<file path="config.mk">
export PLATFORM = ihp-sg13g2
export DESIGN_NAME = mem_arbiter
export DESIGN_NICKNAME = d
export VERILOG_FILES = /design/src/rtl/mem_arbiter_pkg.sv /design/src/rtl/mem_arbiter_starve_ctr.sv /design/src/rtl/mem_arbiter.sv
export SDC_FILE = /design/constraint.sdc
export NUM_CORES = 1
export LEC_CHECK = 0
export BUFFER_PORTS_ARGS = -buffer_cell sg13g2_buf_2
export CAP_MARGIN = 20
export CORE_ASPECT_RATIO = 1.1
export CORE_MARGIN = 20
export CORE_UTILIZATION = 40
export DETAILED_ROUTE_END_ITERATION = 10
export PLACE_DENSITY = 0.79
export SLEW_MARGIN = 5
export SYNTH_ARGS = -nofsm -noshare
export SYNTH_HDL_FRONTEND = slang
export SYNTH_HIERARCHICAL = 1
export SYNTH_SLANG_ARGS = --single-unit
</file>
<file path="constraint.sdc">
create_clock -name CLK -period 1.2 [get_ports CLK]
set_input_delay 0.18 -clock CLK [delete_from_list [all_inputs] [get_ports CLK]]
set_output_delay 0.18 -clock CLK [all_outputs]
set_load 0.01 [all_outputs]
</file>
<file path="src/rtl/mem_arbiter_pkg.sv">
// mem_arbiter_pkg
//   Shared types for the cache-to-RAM arbiter.
//   word_t      : 32-bit memory word.
//   ramstate_t  : RAM handshake state reported by the RAM model/controller.
//   arb_state_t : arbiter grant state.
package mem_arbiter_pkg;

  typedef logic [31:0] word_t;

  typedef enum logic [1:0] {
    FREE   = 2'd0,
    BUSY   = 2'd1,
    ACCESS = 2'd2,
    ERROR  = 2'd3
  } ramstate_t;

  typedef enum logic [1:0] {
    IDLE = 2'd0,
    DGNT = 2'd1,
    IGNT = 2'd2
  } arb_state_t;

endpackage

</file>
<file path="src/rtl/mem_arbiter_starve_ctr.sv">
// arb_starve_ctr
//   Saturating counter tracking consecutive dcache grants made while the
//   icache is waiting.
//   CLK  : clock
//   nRST : asynchronous active-low reset
//   inc  : count one dcache grant (ignored once saturated)
//   clr  : return to zero (wins over inc)
//   sat  : counter has reached MAX
module arb_starve_ctr #(
  parameter int MAX = 4
) (
  input  logic CLK,
  input  logic nRST,
  input  logic inc,
  input  logic clr,
  output logic sat
);

  logic [3:0] cnt_r;

  // Count state: clear has priority, increment stops at MAX.
  always_ff @(posedge CLK or negedge nRST) begin
    if (!nRST) begin
      cnt_r <= 4'd0;
    end else if (clr) begin
      cnt_r <= 4'd0;
    end else if (inc && (cnt_r != 4'(MAX))) begin
      cnt_r <= cnt_r + 4'd1;
    end else begin
      cnt_r <= cnt_r;
    end
  end

  assign sat = (cnt_r == 4'(MAX));

endmodule

</file>
<file path="src/rtl/mem_arbiter.sv">
// mem_arbiter
//   Arbitrates icache and dcache word requests onto a single-ported RAM.
//   Dcache has priority; a two-word dcache block (addr bit 2 = 0 then 1) is
//   held locked so it is never split. After STARVE_MAX consecutive dcache
//   grants with the icache waiting, the icache is forced a grant.
//   Ports:
//     CLK, nRST               : clock, async active-low reset
//     iREN, iaddr             : icache read request/address
//     iwait, iload            : icache stall (low on completion) / read data
//     dREN, dWEN, daddr,
//     dstore                  : dcache read/write request, address, write data
//     dwait, dload            : dcache stall (low on completion) / read data
//     ramREN, ramWEN, ramaddr,
//     ramstore                : RAM strobes, address, write data
//     ramload, ramstate       : RAM read data and handshake state
//     memerr                  : sticky, RAM reported ERROR during a grant
//     icnt, dcnt              : completed icache / dcache words (wrapping)
module mem_arbiter
  import mem_arbiter_pkg::*;
#(
  parameter int STARVE_MAX = 4,
  parameter int CNT_W      = 32
) (
  input  logic             CLK,
  input  logic             nRST,
  input  logic             iREN,
  input  logic [31:0]      iaddr,
  output logic             iwait,
  output logic [31:0]      iload,
  input  logic             dREN,
  input  logic             dWEN,
  input  logic [31:0]      daddr,
  input  logic [31:0]      dstore,
  output logic             dwait,
  output logic [31:0]      dload,
  output logic             ramREN,
  output logic             ramWEN,
  output logic [31:0]      ramaddr,
  output logic [31:0]      ramstore,
  input  logic [31:0]      ramload,
  input  logic [1:0]       ramstate,
  output logic             memerr,
  output logic [CNT_W-1:0] icnt,
  output logic [CNT_W-1:0] dcnt
);

  arb_state_t       state_r;
  arb_state_t       next_s;
  ramstate_t        rs_s;
  logic             memerr_r;
  logic [CNT_W-1:0] icnt_r;
  logic [CNT_W-1:0] dcnt_r;
  logic             dreq_s;
  logic             drd_s;
  logic             i_done_s;
  logic             d_done_s;
  logic             err_s;
  logic             starve_inc_s;
  logic             starve_clr_s;
  logic             starve_sat_s;

  assign rs_s   = ramstate_t'(ramstate);
  assign dreq_s = dREN | dWEN;
  // A write wins when both dcache strobes are up.
  assign drd_s  = dREN & ~dWEN;

  arb_starve_ctr #(
    .MAX (STARVE_MAX)
  ) u_starve (
    .CLK  (CLK),
    .nRST (nRST),
    .inc  (starve_inc_s),
    .clr  (starve_clr_s),
    .sat  (starve_sat_s)
  );

  // Grant decode: RAM strobes, wait/load, completion events, next state.
  always_comb begin
    next_s       = state_r;
    ramREN       = 1'b0;
    ramWEN       = 1'b0;
    ramaddr      = 32'd0;
    ramstore     = 32'd0;
    iwait        = 1'b1;
    dwait        = 1'b1;
    iload        = 32'd0;
    dload        = 32'd0;
    i_done_s     = 1'b0;
    d_done_s     = 1'b0;
    err_s        = 1'b0;
    starve_inc_s = 1'b0;
    starve_clr_s = 1'b0;
    case (state_r)
      IDLE: begin
        if (!iREN) begin
          starve_clr_s = 1'b1;
        end else begin
          starve_clr_s = 1'b0;
        end
        // Forced icache grant only ever happens here, so a locked block
        // in DGNT can never be interrupted by it.
        if (dreq_s && !(starve_sat_s && iREN)) begin
          next_s = DGNT;
        end else if (iREN) begin
          next_s = IGNT;
        end else begin
          next_s = IDLE;
        end
      end
      DGNT: begin
        if (dreq_s) begin
          ramaddr  = daddr;
          ramstore = dstore;
          ramWEN   = dWEN;
          ramREN   = drd_s;
          case (rs_s)
            ACCESS: begin
              dwait    = 1'b0;
              dload    = drd_s ? ramload : 32'd0;
              d_done_s = 1'b1;
              // First word of a block keeps the lock and does not count
              // toward starvation; the second word (or a single) does.
              if (daddr[2]) begin
                starve_inc_s = iREN;
                next_s       = IDLE;
              end else begin
                starve_inc_s = 1'b0;
                next_s       = DGNT;
              end
            end
            ERROR: begin
              err_s = 1'b1;
            end
            default: begin
              err_s = 1'b0;
            end
          endcase
        end else begin
          // Dcache withdrew: release the lock without strobing.
          next_s = IDLE;
        end
      end
      IGNT: begin
        if (iREN) begin
          ramREN  = 1'b1;
          ramaddr = iaddr;
          case (rs_s)
            ACCESS: begin
              iwait        = 1'b0;
              iload        = ramload;
              i_done_s     = 1'b1;
              starve_clr_s = 1'b1;
              // Hand straight to a waiting dcache with no idle bubble.
              next_s       = dreq_s ? DGNT : IDLE;
            end
            ERROR: begin
              err_s = 1'b1;
            end
            default: begin
              err_s = 1'b0;
            end
          endcase
        end else begin
          next_s = IDLE;
        end
      end
      default: begin
        next_s = IDLE;
      end
    endcase
  end

  // Grant state, sticky error flag and completion counters.
  always_ff @(posedge CLK or negedge nRST) begin
    if (!nRST) begin
      state_r  <= IDLE;
      memerr_r <= 1'b0;
      icnt_r   <= {CNT_W{1'b0}};
      dcnt_r   <= {CNT_W{1'b0}};
    end else begin
      state_r <= next_s;
      if (err_s) begin
        memerr_r <= 1'b1;
      end
      if (i_done_s) begin
        icnt_r <= icnt_r + CNT_W'(1);
      end
      if (d_done_s) begin
        dcnt_r <= dcnt_r + CNT_W'(1);
      end
    end
  end

  assign memerr = memerr_r;
  assign icnt   = icnt_r;
  assign dcnt   = dcnt_r;

endmodule

</file>
==> results of run 1 <==
routing by layer:
metal / part of all wire (%) / wire length (um) / vias up
Metal2: 57 / 16900 / 2497
Metal5: 0.96 / 286 / -
Metal3: 39 / 11600 / 172
Metal1: - / - / 2646
Metal4: 3.6 / 1090 / 14
cell type report:
class                   count  share of cell area (%)
multi-input cells         349                    28.9
repair buffers            474                    38.0
inverters                  41                    1.69
clock buffers              17                    5.50
flip-flops and latches     71                    25.6
clock inverters             9                   0.360
power by group through the flow:
stage | sequential (mW) | combinational (mW) | clock (mW)
final | 3.37 | 1.41 | 2.82
after global routing | 3.38 | 1.50 | 2.96
after CTS | 3.37 | 1.36 | 2.85
after detailed placement | 3.40 | 1.13 | 0
after global placement | 3.39 | 1.11 | 0
after floorplan | 3.42 | 0.398 | 0
cell usage after synthesis:
cell      count  share of area (%)
a21oi_1       3               0.35
a22oi_1      33                4.5
and2_1      110                 13
and3_1        9                1.5
and4_1        8                1.5
buf_1        17                1.6
buf_2        12                1.4
buf_4         5               0.92
buf_8         4                1.2
dfrbpq_1     71                 44
inv_1        41                2.8
nand2_1      19                1.7
nand2b_1      6               0.69
nand3_1      20                2.3
nand3b_1      3               0.48
nand4_1      29                4.0
nor2_1        9               0.83
nor2_2        1               0.14
nor2b_1       3               0.35
nor3_1        8               0.92
nor3_2        1               0.21
nor4_1        8                1.1
nor4_2        5                1.4
o21ai_1       4               0.46
or3_1         1               0.16
or4_1         2               0.37
xnor2_1      51                9.4
xor2_1       16                2.9
sequential cells by signal, indices dropped and copies added (netlist names):
signal	count
memerr	1
u_starve/cnt_r	4
icnt	32
state_r	2
dcnt	32
critical path: cells and delay by family (launching register included):
kind	cells	cell delay (ns)
AND/OR/NAND/NOR	3	0.34
flip-flops	1	0.20
buffers and inverters	4	0.37
timing repair:
item | CTS | global route
cloned | 0 | 0
pin swaps | 105 | 46
hold endpoints to repair | 0 | 0
setup buffers | 33 | 16
setup endpoints to repair | 141 | 183
gates resized for setup | 53 | 37
through the flow:
step           util (%)  cells  area [um2]  hold WS (ns)  TNS [ns]
6_report           71.0    961       13600         0.143    -18.35
5_1_grt            71.0    961       13600         0.145    -28.01
4_1_cts            68.9    954       13200         0.133    -17.75
3_5_place_dp       60.8    896       11700         0.269    -0.276
3_3_place_gp       60.8    896       11700         0.265   -0.0528
2_1_floorplan         -    499        7880         0.277         0
kinds of logic after synthesis:
| group | count (synthesis) | share of synthesized area (%) |
|---|---|---|
| simple gates | 242 | 30.3 |
| buf+inv | 79 | 7.90 |
| xor+xnor | 67 | 12.3 |
| compound gates | 40 | 5.35 |
| flops | 71 | 44.1 |
worst paths after layout:
check	from	end	slack, ns	cells past startpoint
min	ramstate[1]	memerr$_DFFE_PN0P_	0.14	4
min reg2reg	dcnt[31]$_DFFE_PN0P_	dcnt[31]$_DFFE_PN0P_	0.29	1
min in group asynchronous	nRST	icnt[22]$_DFFE_PN0P_	0.23	2
max in group asynchronous	nRST	icnt[5]$_DFFE_PN0P_	0.70	3
max	state_r[0]$_DFFE_PN0P_	iload[23]	-0.18	7
max reg2reg	state_r[1]$_DFFE_PN0P_	dcnt[18]$_DFFE_PN0P_	-0.03	8
cells in the final DEF (no fill, tap or decap), drive strengths merged:
cell type / count
nor3: 9
and2: 110
nand2: 19
nand4: 29
nand3b: 3
o21ai: 4
xnor2: 51
buf: 491
nand2b: 6
nor4: 13
a21oi: 3
or3: 1
or4: 2
a22oi: 33
and3: 9
nor2b: 3
nand3: 20
inv: 50
xor2: 16
dfrbpq: 71
and4: 8
nor2: 10
==> impl_metrics.yaml, run 1 <==
global_route:
  grt_first_pass_wirelength_mm: 41.3
  top_usage_layer: "Metal2"
  antenna_found_initial: 0
  metal2_usage_pct: 31.5
  grt_pass1_vias: 5166
  grt_util_metal4_pct: 0.731
  grt.overflow.total: 0
  use_metal3_pct: 16.2
  grt.total_usage_pct: 11.7
  grt_max_degree: 17
yosys:
  seq_area_frac_synth_pct: 44.1
  yosys_warnings: 4
  yosysUniqueCellTypes: 28
  syn_area_um2: 7880
  synth_fp_nets: 634
  ys_ff_latch: 71
  syn_inst: 499
  syn_area_per_cell_um2: 15.8
timing:
  setup_viol: 139
  fin_crit_sh_pct: 115
  slew_headroom_pct: 86.1
  finalClockSkew_ns: 0.00519
  worst_slew_pin_slew_ns: 0.350
  rsz0062_at_grt: "yes"
  fmax_ghz: 0.723
  setup_ws_ns: -0.184
  slew_violations: 0
  hold_violations: 0
  fanout_violations: 1
  min_period_ns: 1.38
die:
  start_util_pct: 41.1
  nWellTaps: 0
  die-area_um2: 32500
  rows: 38
  fp.dieW_um: 174
  die_h_um: 187
  core_um2: 19200
  io_pins: 332
setup_path:
  crit_fanout: 8
  cp_common_cell: "buf_2"
  arrival_ns: 1.20
  required_ns: 1.02
  max_stage_delay_ns: 0.20
  crit_path_start_kind: "register"
  worst-setup-path-type: "reg -> out"
  cp_cell_sequence: "buf_2, nand3b_1, nor2_2, buf_8, buf_16, and2_1, buf_2"
  end_kind: "output port"
  crit_slowest_cell: "dfrbpq_2"
route:
  vias_per_cell: 5.55
  dr.pass1.iters: 4
  drt-initial-drc-count: 270
  routed_wl_mm: 29.9
  detail-route-antenna-nets: 0
  vias: 5329
  routedWlPerCell_um: 31.1
  drcViolationCount: 0
clock_network:
  clkTransAtPathRegs_ns: 0.03
  clock_path_buffers: 2
  cts-root-buf: "buf_8"
  clkSinkCount: 71
  clk-insertion-delay-late_ns: 0.29
  tritoncts: "built"
  cts_buffers: 17
  cts_hold_buf: 0
  htree_levels: 4
final_layout:
  finalNetCount: 1089
  multi_input_area_um2: 3930
  syn_to_final_growth_pct: 72.7
  antenna_cells: 0
  drive_above_1_share_pct: 45.9
  register_area_um2: 3480
  fillers: 889
pwr:
  combPwrFrac_pct: 18.5
  p_clk_share_pct: 37.1
  ir_worst_vdd_uv: 7080
  leakage_nw: 485
  swShare_pct: 19.6
  p_per_area_nw_per_um2: 558
  power_frac_seq_pct: 44.3
  p_sw_mw: 1.49
  power.internal_mw: 6.11
  finalPower_mw: 7.60
flow_run:
  maxCapViolations: 0
run_status:
  failed_checks: "fanout limit, setup timing"
  outcome: "finished with violations"
placement:
  place.detailed.hpwl_mm: 24.7
  portBuffers: 331
  gp_congestion: 0.653
  place_ws_ns: -0.0507
hold_path:
  hold_path_class: "in -> reg"
(Power assumes the default switching activity.)
==> inputs of run 2 (changes only) <==
--- a/config.mk
+++ b/config.mk
@@ -13,3 +13,3 @@
 export DETAILED_ROUTE_END_ITERATION = 10
-export PLACE_DENSITY = 0.79
+export PLACE_DENSITY = 0.78
 export SLEW_MARGIN = 5
@@ -17,3 +17,2 @@
 export SYNTH_HDL_FRONTEND = slang
-export SYNTH_HIERARCHICAL = 1
 export SYNTH_SLANG_ARGS = --single-unit
--- a/constraint.sdc
+++ b/constraint.sdc
@@ -3,2 +3,2 @@
 set_output_delay 0.18 -clock CLK [all_outputs]
-set_load 0.01 [all_outputs]
+set_load 0.05 [all_outputs]
==> impl_metrics.yaml, run 2 <==
run_status:
  outcome: "finished with violations"
  failed_checks: "fanout limit, setup timing"
yosys:
  syn_area_um2: 7970
  synth_top_area_share_pct: 43.7
  synth_area_leaders: "dfrbpq_1 44%, and2_1 12%, xnor2_1 8.6%, a22oi_1 4.6%, nand4_1 4.2%"
  syn_inst: 509
  yosys.area.top_type: "dfrbpq_1"
  syn_area_per_cell_um2: 15.7
  synth_fp_nets: 644
  yosys_warnings: 1
  yosysMostFrequentCell: "and2_1"
  seq_area_frac_synth_pct: 43.7
  ys_ff_latch: 71
  yosysUniqueCellTypes: 33
  synth_top_flop_cell: "dfrbpq_1"
  synth_top_cells_by_count: "109 x and2_1, 71 x dfrbpq_1, 47 x xnor2_1"
global_route:
  antenna_found_initial: 0
  grt.total_usage_pct: 14.9
  grt.overflow.total: 0
  grt_pass1_vias: 5765
  grt_first_pass_wirelength_mm: 52.0
  grt_max_degree: 17
die:
  start_util_pct: 41.3
  die_h_um: 188
  nWellTaps: 0
  fp.dieW_um: 175
  rows: 38
  core_um2: 19300
  io_pins: 332
  die-area_um2: 32800
timing:
  setup_ws_ns: -0.315
  fanout_violations: 1
  fin_crit_sh_pct: 126
  fmax_ghz: 0.660
  rsz0062_at_grt: "yes"
  min_period_ns: 1.51
  finalClockSkew_ns: 0.00886
  hold_violations: 0
  slew_violations: 0
  slew_headroom_pct: 86.5
  worst_slew_pin_slew_ns: 0.339
  setup_viol: 171
final_layout:
  mostFrequentLayoutCell: "buf_2"
  fillers: 607
  drive_above_1_share_pct: 56.3
  final_cell_mix: "213 x buf_2, 157 x buf_8, 75 x buf_1, 58 x and2_2, 51 x and2_1"
  antenna_cells: 0
  multi_input_area_um2: 4180
  syn_to_final_growth_pct: 99.4
  register_area_um2: 3530
  finalNetCount: 1093
  fin_area_um2: 15900
route:
  vias: 6259
  wl_metal2_mm: 20.9
  dr_wl_metal3_mm: 15.1
  routedWlPerCell_um: 42.7
  routed_wl_mm: 41.4
  detail-route-antenna-nets: 0
  vias_per_cell: 6.46
  drcViolationCount: 0
  drt-initial-drc-count: 568
  metal4_length_mm: 5.13
  dr.pass1.iters: 4
setup_path:
  crit_end: "icnt[9]$_DFFE_PN0P_"
  worst-r2r-setup-slack_ns: -0.31
  required_ns: 1.37
  critPathLaunch: "state_r[0]$_DFFE_PN0P_"
  timing.rr.start: "state_r[0]$_DFFE_PN0P_"
  worst-setup-path-type: "reg -> reg"
  crit_slowest_cell: "dfrbpq_2"
  end_kind: "register"
  arrival_ns: 1.68
  crit_path_start_kind: "register"
  cp_cell_sequence: "nand3b_1, buf_4, buf_1, buf_8, buf_8, nor4_2, buf_4, buf_1, nand3_1, xnor2_1"
  reg2reg_to: "icnt[9]$_DFFE_PN0P_"
  crit_fanout: 7
  max_stage_delay_ns: 0.19
  reg2regPathDepth: 10
pwr:
  combPwrFrac_pct: 26.0
  swShare_pct: 25.6
  p_sw_mw: 2.21
  ir_worst_vdd_uv: 9430
  leakage_nw: 457
  p_per_area_nw_per_um2: 544
  power.internal_mw: 6.43
  power_frac_seq_pct: 39.5
  p_clk_share_pct: 34.5
  finalPower_mw: 8.65
clock_network:
  cts_buffers: 17
  tritoncts: "built"
  clk-insertion-delay-late_ns: 0.30
  clkSinkCount: 71
  htree_levels: 4
  cts-root-buf: "buf_8"
  clkTransAtPathRegs_ns: 0.03
  clock_path_buffers: 2
  cts_hold_buf: 0
placement:
  placed_cell_area_um2: 11800
  gp_congestion: 0.661
  portBuffers: 331
  place.detailed.hpwl_mm: 25.1
  place_ws_ns: -0.183
flow_run:
  maxCapViolations: 0
hold_path:
  hold_path_class: "in -> async"
-- run 2: cell families after synthesis --
| family | share of synthesized area [%] |
|---|---|
| flops | 43.7 |
| mux | 0.228 |
| compound gates | 6.22 |
| xor+xnor | 11.7 |
| buf+inv | 7.86 |
| simple gates | 30.4 |
-- run 2: worst min-delay path by stage --
stage / end / startpoint / depth (start not counted)
global placement: icnt[31]$_DFFE_PN0P_ / icnt[31]$_DFFE_PN0P_ / 1
finish: icnt[28]$_DFFE_PN0P_ / nRST / 1
detailed placement: dcnt[31]$_DFFE_PN0P_ / dcnt[31]$_DFFE_PN0P_ / 1
global route: icnt[28]$_DFFE_PN0P_ / nRST / 1
floorplan: dcnt[14]$_DFFE_PN0P_ / nRST / 0
CTS: icnt[28]$_DFFE_PN0P_ / nRST / 1
-- run 2: power by group through the flow --
stage | Combinational (mW) | Clock [mW] | Sequential (mW)
2_1_floorplan | 0.826 | 0 | 3.57
3_3_place_gp | 1.54 | 0 | 3.43
3_5_place_dp | 1.55 | 0 | 3.44
4_1_cts | 2.07 | 2.95 | 3.41
5_1_grt | 2.32 | 3.09 | 3.42
6_report | 2.24 | 2.99 | 3.41
-- run 2: per-layer routing --
metal	track usage, %	share of wire (%)	up-vias
Metal5	0.457	0.85	-
Metal4	2.89	12	20
Metal3	19.9	36	481
Metal2	39.1	50	3061
Metal1	-	-	2697
-- run 2: final cells by class --
cell class / count / area share [%]
Clock buffer: 21 / 4.90
Clock inverter: 9 / 0.308
Timing Repair Buffer: 467 / 44.5
Inverter: 43 / 1.68
Multi-Input combinational cell: 358 / 26.3
Sequential cell: 71 / 22.3
-- run 2: per-stage QoR --
stage / cells / util (%) / hold WS, ns / setup TNS (ns)
final: 969 / 82.3 / 0.143 / -24.00
after global routing: 969 / 82.3 / 0.118 / -35.49
after CTS: 948 / 78.6 / 0.120 / -18.79
after detailed placement: 906 / 61.0 / 0.272 / -2.90
after global placement: 905 / 61.0 / 0.266 / -0.106
after floorplan: 509 / - / 0.277 / -0.809
-- run 2: worst max-delay path: cells and delay by family, from the launching register on --
kind	cells	cell delay (ns)
flops	1	0.19
xor+xnor	1	0.15
buf+inv	6	0.61
simple gates	3	0.44
-- run 2: repair_timing --
item / CTS / global route
setup endpoints to repair: 131 / 180
setup buffers: 13 / 22
hold endpoints to repair: 0 / 0
pin swaps: 107 / 57
gates resized for setup: 322 / 78
